$ cat src/rtl/mips_pkg.sv
// Shared constants and types for the MIPS front end.
// Used by if_fetch_stage and if_skid_buf.
package mips_pkg;

  localparam int PC_W    = 10;
  localparam int INSTR_W = 32;

  // Encodes sll $0,$0,0, so a bubble decodes as a harmless no-op.
  localparam logic [INSTR_W-1:0] NOP_WORD = 32'h0000_0000;

  typedef enum logic [1:0] {
    FILL,
    RUN,
    HOLD,
    HOLD_SKID
  } if_state_t;

  typedef struct packed {
    logic [INSTR_W-1:0] instr;
    logic [PC_W-1:0]    pc;
    logic               valid;
  } if_id_t;

endpackage

$ cat src/rtl/if_skid_buf.sv
// One-entry skid buffer that holds the fetched word arriving while decode is stalled.
// Clear has priority over write, and write has priority over read.
module if_skid_buf
  import mips_pkg::*;
(
  input  logic               clk,
  input  logic               rst,
  input  logic               wr_i,
  input  logic               clr_i,
  input  logic               rd_i,
  input  logic [INSTR_W-1:0] data_i,
  input  logic [PC_W-1:0]    pc_i,
  output logic [INSTR_W-1:0] data_o,
  output logic [PC_W-1:0]    pc_o,
  output logic               full_o
);

  logic [INSTR_W-1:0] data_q;
  logic [PC_W-1:0]    pc_q;
  logic               full_q;

  always_ff @(posedge clk or posedge rst) begin
    if (rst) begin
      data_q <= NOP_WORD;
      pc_q   <= '0;
      full_q <= 1'b0;
    end else if (clr_i) begin
      full_q <= 1'b0;
    end else if (wr_i) begin
      data_q <= data_i;
      pc_q   <= pc_i;
      full_q <= 1'b1;
    end else if (rd_i) begin
      full_q <= 1'b0;
    end
  end

  assign data_o = data_q;
  assign pc_o   = pc_q;
  assign full_o = full_q;

endmodule

$ cat src/rtl/if_fetch_stage.sv
// Instruction-fetch stage: drives the instruction-memory address, tracks the in-flight request,
// and owns the IF/ID register. The optional stall counter port is enabled by IF_STALL_CNT_EN.
module if_fetch_stage
  import mips_pkg::*;
(
  input  logic               clk,
  input  logic               rst,
  input  logic [PC_W-1:0]    pc_i,
  output logic               pc_en_o,
  output logic [PC_W-1:0]    imem_addr_o,
  input  logic [INSTR_W-1:0] imem_data_i,
  input  logic               stall_i,
  input  logic               flush_i,
  output logic [INSTR_W-1:0] instr_o,
  output logic [PC_W-1:0]    pc_o,
  output logic               valid_o
`ifdef IF_STALL_CNT_EN
  ,
  output logic [15:0]        stall_cnt_o
`endif
);

  if_state_t          state_q, state_d;
  logic               req_v_q, req_v_d;
  logic [PC_W-1:0]    req_pc_q, req_pc_d;
  if_id_t             if_id_q, if_id_d;

  logic               skid_wr, skid_clr, skid_rd, skid_full;
  logic [INSTR_W-1:0] skid_data;
  logic [PC_W-1:0]    skid_pc;

  assign pc_en_o     = ~stall_i;
  assign imem_addr_o = pc_i;

  if_skid_buf u_skid (
    .clk    (clk),
    .rst    (rst),
    .wr_i   (skid_wr),
    .clr_i  (skid_clr),
    .rd_i   (skid_rd),
    .data_i (imem_data_i),
    .pc_i   (req_pc_q),
    .data_o (skid_data),
    .pc_o   (skid_pc),
    .full_o (skid_full)
  );

  always_comb begin
    state_d  = state_q;
    if_id_d  = if_id_q;
    req_v_d  = ~stall_i & ~flush_i;
    req_pc_d = pc_i;
    skid_wr  = 1'b0;
    skid_clr = 1'b0;
    skid_rd  = 1'b0;

    if (flush_i) begin
      if_id_d  = '{instr: NOP_WORD, pc: '0, valid: 1'b0};
      skid_clr = 1'b1;
      state_d  = RUN;
    end else if (stall_i) begin
      // The word already requested still returns this cycle; park it.
      skid_wr = req_v_q;
      state_d = (req_v_q || skid_full) ? HOLD_SKID : HOLD;
    end else begin
      state_d = RUN;
      if (state_q == HOLD_SKID) begin
        if_id_d = '{instr: skid_data, pc: skid_pc, valid: 1'b1};
        skid_rd = 1'b1;
      end else if (req_v_q) begin
        if_id_d = '{instr: imem_data_i, pc: req_pc_q, valid: 1'b1};
      end else begin
        if_id_d = '{instr: NOP_WORD, pc: '0, valid: 1'b0};
      end
    end
  end

  always_ff @(posedge clk or posedge rst) begin
    if (rst) begin
      state_q  <= FILL;
      req_v_q  <= 1'b0;
      req_pc_q <= '0;
      if_id_q  <= '{instr: NOP_WORD, pc: '0, valid: 1'b0};
    end else begin
      state_q  <= state_d;
      req_v_q  <= req_v_d;
      req_pc_q <= req_pc_d;
      if_id_q  <= if_id_d;
    end
  end

  assign instr_o = if_id_q.valid ? if_id_q.instr : NOP_WORD;
  assign pc_o    = if_id_q.pc;
  assign valid_o = if_id_q.valid;

`ifdef IF_STALL_CNT_EN
  logic [15:0] stall_cnt_q;

  always_ff @(posedge clk or posedge rst) begin
    if (rst) begin
      stall_cnt_q <= '0;
    end else if (stall_i && !flush_i && stall_cnt_q != 16'hFFFF) begin
      stall_cnt_q <= stall_cnt_q + 16'd1;
    end
  end

  assign stall_cnt_o = stall_cnt_q;
`endif

endmodule

$ cat config.mk
export PLATFORM = ihp-sg13g2
export DESIGN_NAME = if_fetch_stage
export DESIGN_NICKNAME = d
export VERILOG_FILES = /design/src/rtl/mips_pkg.sv /design/src/rtl/if_skid_buf.sv /design/src/rtl/if_fetch_stage.sv
export SDC_FILE = /design/constraint.sdc
export NUM_CORES = 1
export LEC_CHECK = 0
export ABC_AREA = 1
export BUFFER_PORTS_ARGS = -buffer_cell sg13g2_buf_2
export CAP_MARGIN = 20
export CORE_MARGIN = 35
export CORE_UTILIZATION = 50
export DETAILED_ROUTE_END_ITERATION = 10
export PLACE_DENSITY = 0.79
export SLEW_MARGIN = 5
export SYNTH_ARGS = -nofsm -noshare
export SYNTH_HDL_FRONTEND = slang
export SYNTH_SLANG_ARGS = --single-unit
$ cat constraint.sdc
create_clock -name clk -period 1.96 [get_ports clk]
set_input_delay 0.098 -clock clk [delete_from_list [all_inputs] [get_ports clk]]
set_output_delay 0.098 -clock clk [all_outputs]
set_load 0.02 [all_outputs]
==> flow_summary.yaml, run 1 <==
sta:
  fin_crit_sh_pct: 65.9
  maxSlewHeadroom_pct: 87.1
  slew_violations: 0
  whs_ns: 0.0175
  fin_crit_ns: 1.29
  tightest_slew_ns: 0.323
  finalWorstSetupSlack_ns: 0.669
  hold_viol_final: 0
  rsz0062_at_grt: "false"
  drv_fanout: 1
  fin_setup_tns_ns: 0
  finalClockSkew_ns: 0.00630
  finalSetupViolCount: 0
  max_freq_mhz: 775
status:
  status: "finished with violations"
  violations: "max-fanout violations"
layout:
  final_common_cell: "nand2_1"
  final_cell_mix: "nand2_1 (286), buf_2 (101), dfrbpq_1 (99)"
  fin_area_mm2: 0.0107
  nets: 827
  utilization_pct: 62.6
  diodes: 0
  syn2layout_area_growth_pct: 20.5
  drive_above_1_share_pct: 15.5
clock_network:
  cts_setup_buffers: 0
  numCtsBuffers: 17
  cts_resized: 0
  clockBufferDepth: 2
  clk_latency_ns: 0.34
  h-tree-depth: 4
  clockRootBuffer: "buf_4"
  cts_hold_buffers: 42
  clock-sinks: 99
  cts_tree: "done"
  cts.clk_slew.worst_paths_ns: 0.04
worst_setup_path:
  worst_ep_arrival_time_ns: 1.50
  path_max_fanout: 8
  crit_required_ns: 2.17
  start_kind: "flip-flop"
  critPathMostFrequentCell: "nand2_1"
  crit_chain: "nand2_1 > inv_4 > buf_1 > buf_1 > buf_1 > nand2_1 > nand2_1 > nand2_1 > nand2_1"
  worstSetupPathType: "flip-flop to flip-flop"
  cp-end-kind: "flip-flop"
  slowest_delay_ns: 0.21
  slowest_stage: "buf_1"
  reg2reg_depth: 9
yosys:
  synth_xor_area_share_pct: 0
  synth_compound_area_share_pct: 4.60
  synth_seq_area_share_pct: 54.4
  synth_top_area_cell: "dfrbpq_1"
  synth_top_area_share_pct: 54.4
  syn-num-nets: 660
  synth_comb_area_leader: "simple AND/OR/NAND/NOR gates"
  synthMuxAreaShare_pct: 0
  ys_ff_latch: 99
  netlist_top_cells_area: "dfrbpq_1 (54%), nand2_1 (23%), inv_1 (4.8%), o21ai_1 (4.5%), nand3_1 (4.3%)"
  syn_area_per_cell_um2: 14.5
  ys_types: 17
  synth-simple-area-share_pct: 28.0
  syn-instance-count: 614
  ys_warn_count: 1
  syn-cell-area_mm2: 0.00891
run:
  cap_viol_max_count: 0
floorplan:
  die_w_um: 203
  start_util_pct: 52.0
  io_pins: 100
  die_h_um: 203
  coreArea_mm2: 0.0171
  nWellTaps: 0
  rows: 34
  die-area_mm2: 0.0414
detailed_routing:
  wl_per_cell_um: 23.2
  drcViolationCount: 0
  viasPerCell: 5.36
  ant_nets: 0
  drt_pre_antenna_iters: 4
  num_vias: 4247
  drt_iter0_drc: 200
  wl_um: 18300
place:
  portBuffers: 99
  dp_hpwl_um: 14600
  place_congestion: 0.535
  placed_cell_area_mm2: 0.00957
  post-place-ws_ns: 0.710
global_route:
  grtUsageTotal_pct: 5.88
  antenna_found_initial: 0
  grt_pass1_vias: 4344
  grt_pass1_wl_um: 28500
  grt_max_degree: 17
  grt_overflow: 0
pwr:
  leakagePower_uw: 0.473
  p_per_area_mw_per_mm2: 427
  vdd_drop_max_uv: 9130
worst_hold_path:
  holdPathStages: 4
  hold_path.class: "primary input to flip-flop"
==> sequential cells by signal, summed over array words and instances, names as in the netlist <==
signal	flops
pc_o	10
if_id_q	32
req_pc_q	10
u_skid.full_o	1
state_q	2
u_skid.pc_o	10
valid_o	1
req_v_q	1
u_skid.data_o	32
==> stage by stage <==
step	cells	total power [uW]
finish	792	4590
global route	792	4730
CTS	791	4600
detailed placement	719	3420
global placement	719	3400
floorplan	614	3300
==> synth_stat cells, drive strengths merged <==
| cell type | instances |
|---|---|
| nand2 | 287 |
| dfrbpq | 99 |
| inv | 80 |
| buf | 58 |
| o21ai | 44 |
| nand3 | 42 |
| nor2 | 2 |
| a22oi | 1 |
| nand3b | 1 |
==> routing by layer <==
| metal | share of wire (%) | global-route usage [%] | up-vias | routed length, um |
|---|---|---|---|---|
| Metal1 | - | - | 2247 | - |
| Metal3 | 45 | 9.83 | 88 | 8340 |
| Metal5 | 0.038 | 0 | - | 7 |
| Metal4 | 1.8 | 0 | 2 | 336 |
| Metal2 | 53 | 14.1 | 1910 | 9660 |
==> logic make-up after synthesis <==
kind of cell	count (synthesis)
AO/OA/AOI/OAI	45
buffers and inverters	138
flip-flops	99
AND/OR/NAND/NOR	332
==> final timing paths <==
check,startpoint,to,slack [ns]
worst min-delay path,flush_i,pc_o[8],0.02
min in group asynchronous,rst,u_skid.data_o[25],0.38
worst max-delay path,state_q[0],pc_o[2],0.67
max in group asynchronous,rst,if_id_q[42],0.95
worst max register to register,state_q[0],pc_o[2],0.67
worst min register to register,pc_o[8],pc_o[8],0.29
==> area by class of cell <==
class	count	area, um^2
fill	879	6420
timing repair buffer	206	2070
clock buffer	17	392
clock inverter	13	70.8
sequential	99	4850
multi-input combinational	377	2910
inverter	80	445
==> critical path, delay by kind of cell, from the launching register on <==
kind / cells / cell delay, ns
and+or+nand+nor: 5 / 0.41
buffers and inverters: 4 / 0.60
DFF: 1 / 0.18
==> power breakdown <==
part	total, uW	switching, uW	internal, uW
Sequential	3050	71.5	2980
Combinational	397	222	175
Clock	1140	502	636
Total	4590	796	3790
No activity file was read; power rests on OpenSTA's default activity.
==> inputs of run 2 (changes only) <==
Settings changed: PLACE_DENSITY 0.79 to 0.76.
Clock period 1.96 ns to 1.2 ns, I/O delays scaled along.
==> run 2 against run 1 <==
Net effect:
- the flow still finishes with violations (max-fanout violations)
- non-clock buffer count up 7
- highest routed layer unchanged
- first-iteration DRC count shrank 18%
- sequential share of layout area down 0.73 points
- register-to-register slack worse by 0.52 ns
- count of clock-buffer cells in the layout unchanged
- critical path type is now flip-flop to output port
- global-route usage barely moved
- routed wire length is 0.12% higher
- clock skew is 0.00086 ns higher
- flip-flop and latch count did not move
- largest power group unchanged
- critical endpoint is now instr_o[11]
- critical path depth down 4
- largest cell class unchanged
- final area increased by 1.7%
==> flow_summary.yaml, run 2 (synthesis gave the netlist of run 1 again) <==
layout:
  final_cell_mix: "nand2_1 (286), buf_2 (113), dfrbpq_1 (98)"
  final_cells: 799
  final_common_cell: "nand2_1"
  diodes: 0
  utilization_pct: 63.6
  nets: 834
  drive_above_1_share_pct: 17.9
  fin_area_mm2: 0.0109
  syn2layout_area_growth_pct: 22.5
worst_setup_path:
  slowest_stage: "dfrbpq_2"
  start_kind: "flip-flop"
  timing.reg2reg.setup_slack_ns: 0.15
  cp-end-kind: "output port"
  path_max_fanout: 7
  slowest_delay_ns: 0.24
  crit_required_ns: 1.14
  worstSetupPathType: "flip-flop to output port"
  reg2reg_depth: 7
  crit_chain: "buf_8 > buf_1 > nand2_1 > inv_1 > buf_2"
  worst_ep_arrival_time_ns: 1.04
clock_network:
  h-tree-depth: 4
  clock-sinks: 99
  clk_latency_ns: 0.33
  numCtsBuffers: 17
  cts_tree: "done"
  cts.clk_slew.worst_paths_ns: 0.04
  clockRootBuffer: "buf_4"
  clockBufferDepth: 2
floorplan:
  nWellTaps: 0
  die_w_um: 203
  start_util_pct: 52.0
  io_pins: 100
  rows: 34
  die_h_um: 203
  die-area_mm2: 0.0414
  coreArea_mm2: 0.0171
sta:
  finalSetupViolCount: 0
  max_freq_mhz: 907
  drv_fanout: 1
  tightest_slew_ns: 0.251
  fin_crit_ns: 1.10
  fin_setup_tns_ns: 0
  finalClockSkew_ns: 0.00717
  fin_crit_sh_pct: 91.9
  maxSlewHeadroom_pct: 90.0
  finalWorstSetupSlack_ns: 0.0974
  slew_violations: 0
  hold_viol_final: 0
  rsz0062_at_grt: "false"
pwr:
  leakagePower_uw: 0.461
  p_per_area_mw_per_mm2: 689
  vdd_drop_max_uv: 34900
run:
  cap_viol_max_count: 0
worst_hold_path:
  hold_path.class: "primary input to async pin"
status:
  violations: "max-fanout violations"
  status: "finished with violations"
place:
  place_congestion: 0.525
  placed_cell_area_mm2: 0.00975
  portBuffers: 99
  post-place-ws_ns: 0.119
  placed_cells: 726
  dp_hpwl_um: 14200
detailed_routing:
  drt_iter0_drc: 165
  ant_nets: 0
  num_vias: 4290
  viasPerCell: 5.37
  drt_pre_antenna_iters: 4
  wl_per_cell_um: 23.0
  drcViolationCount: 0
  wl_um: 18400
global_route:
  antenna_found_initial: 0
  grt_pass1_wl_um: 28500
  grt_overflow: 0
  grt_pass1_vias: 4353
  grtUsageTotal_pct: 5.84
  grt_max_degree: 17
-- run 2: changes by cell type in the layout (fill, tap and decap cells not counted), sizes merged --
| cell | change |
|---|---|
| buf | +7 |
-- run 2: power breakdown --
group,switching [uW],internal [uW]
Sequential,115,4870
Combinational,359,310
Clock,826,1040
Total,1300,6220
-- run 2: through the flow --
step                      hold slack [ns]  total power (uW)
after global placement              0.156              5580
after detailed placement            0.157              5610
final                              0.0121              7520
after CTS                        0.000914              7570
after global routing              0.00925              7770
after floorplan                    0.0922              5390
-- run 2: final timing paths --
kind	start	endpoint
worst min-delay path	rst	u_skid.data_o[4]
min in group clk	stall_i	if_id_q[14]
worst max-delay path	valid_o	instr_o[11]
max in group asynchronous	rst	if_id_q[22]
worst min register to register	u_skid.data_o[26]	u_skid.data_o[26]
worst max register to register	state_q[1]	if_id_q[35]
-- run 2: critical path, delay by kind of cell, from the launching register on --
family | cells | cell delay, ns
buffers and inverters | 4 | 0.39
and+or+nand+nor | 1 | 0.08
DFF | 1 | 0.24
-- run 2: what timing repair did --
action,4_1_cts,5_1_grt
setup buffers,0,0
pin swaps,0,0
gates resized for setup,1,1
hold buffers,43,0
hold endpoints to repair,73,0
setup endpoints to repair,1,1
-- run 2: area by class of cell --
cell class              instances  area, um^2
flip-flops and latches         99        4850
clock buffers                  17         392
clock inverters                13        70.8
multi-input cells             377        2910
repair buffers                213        2250
inverters                      80         445
fillers                       892        6240
-- run 2: metal layers --
metal | wire, um | vias to the layer above | GRT usage, %
Metal1 | - | 2266 | -
Metal2 | 9740 | 1924 | 14.3
Metal3 | 8040 | 95 | 9.52
Metal4 | 518 | 5 | 0
Metal5 | 60 | - | 0
==> inputs of run 3 (changes only) <==
Settings changed: SYNTH_HIERARCHICAL from default to 1.
==> run 3 against run 2 <==
Net effect:
- the flow still finishes with violations (max-fanout violations)
- highest routed layer unchanged
- via count rose by 6.6%
- final area grew 6.2%
- routed wire length increased by 14%
- setup slack improved by 0.0054 ns
==> flow_summary.yaml, run 3 <==
global_route:
  grt_pass1_vias: 4715
  grt_max_degree: 17
  grtUsageTotal_pct: 6.48
  grt_overflow: 0
  antenna_found_initial: 0
  grt_pass1_wl_um: 31700
yosys:
  ys_warn_count: 4
  syn-num-nets: 672
  synth_flop_cell: "dfrbpq_1"
  syn_area_per_cell_um2: 15.0
  syn-instance-count: 626
  syn-cell-area_mm2: 0.00941
  synth_top_area_cell: "dfrbpq_1"
  synthMostInstantiatedCell: "nand3_1"
  synth_commonest_cells: "nand3_1 (126), nand2_1 (107), dfrbpq_1 (99), nand2_2 (99), inv_1 (78)"
  ys_types: 15
  ys_ff_latch: 99
  netlist_top_cells_area: "dfrbpq_1 (52%), nand3_1 (12%), nand2_2 (11%), nand2_1 (8.2%), inv_1 (4.5%)"
  synth_top_area_share_pct: 51.5
  synth_seq_area_share_pct: 51.5
layout:
  drive_above_1_share_pct: 28.9
  nets: 861
  final_cell_mix: "nand3_1 (126), buf_2 (110), nand2_1 (107)"
  final_cells: 826
  diodes: 0
  syn2layout_area_growth_pct: 23.1
  final_common_cell: "nand3_1"
  nFillCells: 927
worst_setup_path:
  cp-end-kind: "flip-flop"
  start_kind: "flip-flop"
  crit_required_ns: 1.42
  worst_ep_arrival_time_ns: 1.32
  worstSetupPathType: "flip-flop to flip-flop"
  path_max_fanout: 8
sta:
  fin_crit_sh_pct: 91.4
  maxSlewHeadroom_pct: 89.8
  finalClockSkew_ns: 0.00301
  max_freq_mhz: 911
  tightest_slew_ns: 0.256
  slew_violations: 0
  hold_viol_final: 0
  drv_fanout: 1
  finalSetupViolCount: 0
  rsz0062_at_grt: "false"
  fin_crit_ns: 1.10
  fin_setup_tns_ns: 0
floorplan:
  start_util_pct: 52.0
  nWellTaps: 0
  coreArea_mm2: 0.0181
  io_pins: 100
  rows: 35
  die-area_mm2: 0.0429
  die_h_um: 207
  die_w_um: 207
detailed_routing:
  wl_per_cell_um: 25.3
  wl_um: 20900
  drcViolationCount: 0
  ant_nets: 0
  metal4_length_um: 451
  drt_pre_antenna_iters: 4
  num_vias: 4575
  drt_iter0_drc: 214
  viasPerCell: 5.54
  wl_metal2_um: 11800
  routed-wl-metal3_um: 8630
clock_network:
  h-tree-depth: 4
  cts_setup_buffers: 0
  clockBufferDepth: 2
  numCtsBuffers: 17
  cts_tree: "done"
  clockRootBuffer: "buf_4"
  clock-sinks: 99
  clk_latency_ns: 0.33
  cts.clk_slew.worst_paths_ns: 0.04
status:
  violations: "max-fanout violations"
  status: "finished with violations"
place:
  placed_cells: 753
  place_congestion: 0.523
  portBuffers: 99
  dp_hpwl_um: 16500
pwr:
  leakagePower_uw: 0.485
  p_per_area_mw_per_mm2: 665
  vdd_drop_max_uv: 30100
worst_hold_path:
  hold_path.class: "primary input to flip-flop"
run:
  cap_viol_max_count: 0
[run 3: cell types whose count changed after synthesis, sizes merged, moves of 2 or more]
cell	before	now
nand2	287	206
buf	58	65
nor3	0	2
nand3	42	126
o21ai	44	0
a21oi	0	42
[run 3: worst max-delay path, cell delays in order, from the launching register on]
cell	delay (ns)
dfrbpq_1	0.20
inv_4	0.04
nor3_1	0.21
nand2_2	0.17
buf_1	0.23
nand2_2	0.07
nand2_2	0.05
[run 3: layout make-up]
class                      count  area (um^2)  share of cell area (%)
inverter                      81          452                    3.90
timing repair buffer         235         2370                    20.5
multi-input combinational    381         3450                    29.8
clock buffer                  17          392                    3.38
sequential                    99         4850                    41.9
clock inverter                13         70.8                   0.611
[run 3: logic make-up (layout without fill, tap and decap cells)]
family,Yosys count,after routing,share of synthesized area (%)
compound gates,42,42,4.05
simple gates,339,339,32.6
buf+inv,146,346,11.8
flops,99,99,51.5
[run 3: final timing paths]
kind	from	end	slack, ns	depth (start not counted)
max in group asynchronous	rst	u_skid/data_o[26]	0.78	3
min in group asynchronous	rst	req_pc_q[9]	0.04	2
max reg2reg	req_v_q	u_skid/data_o[19]	0.10	6
min reg2reg	u_skid/pc_o[3]	u_skid/pc_o[3]	0.29	2
min	stall_i	if_id_q[20]	0.02	4
max	req_v_q	u_skid/data_o[19]	0.10	6
[run 3: through the flow]
stage                     power, uW  hold WS, ns  setup slack, ns  area [um^2]  utilization [%]
final                          7710       0.0227            0.103        11600             64.0
after global routing           7960      0.00320           0.0227        11600             64.0
after CTS                      7740       0.0109           0.0509        11600             64.0
after detailed placement       5800        0.159            0.115        10400             57.6
after global placement         5750        0.157            0.187        10400             57.6
after floorplan                5530       0.0922            0.182         9420                -
[run 3: power breakdown]
part | switching [uW] | internal [uW]
Combinational | 416 | 359
Sequential | 161 | 4910
Clock | 823 | 1040
Total | 1400 | 6310
[run 3: timing repair]
item	CTS	global route
setup endpoints to repair	1	4
resized for setup	1	2
endpoints found under the hold margin	74	0
hold buffers	43	0
[run 3: per-layer routing]
metal | part of all wire [%] | track usage, % | up-vias
Metal2 | 56 | 16.8 | 2060
Metal1 | - | - | 2414
Metal5 | 0.14 | 0 | -
Metal3 | 41 | 9.82 | 97
Metal4 | 2.2 | 0.0409 | 4
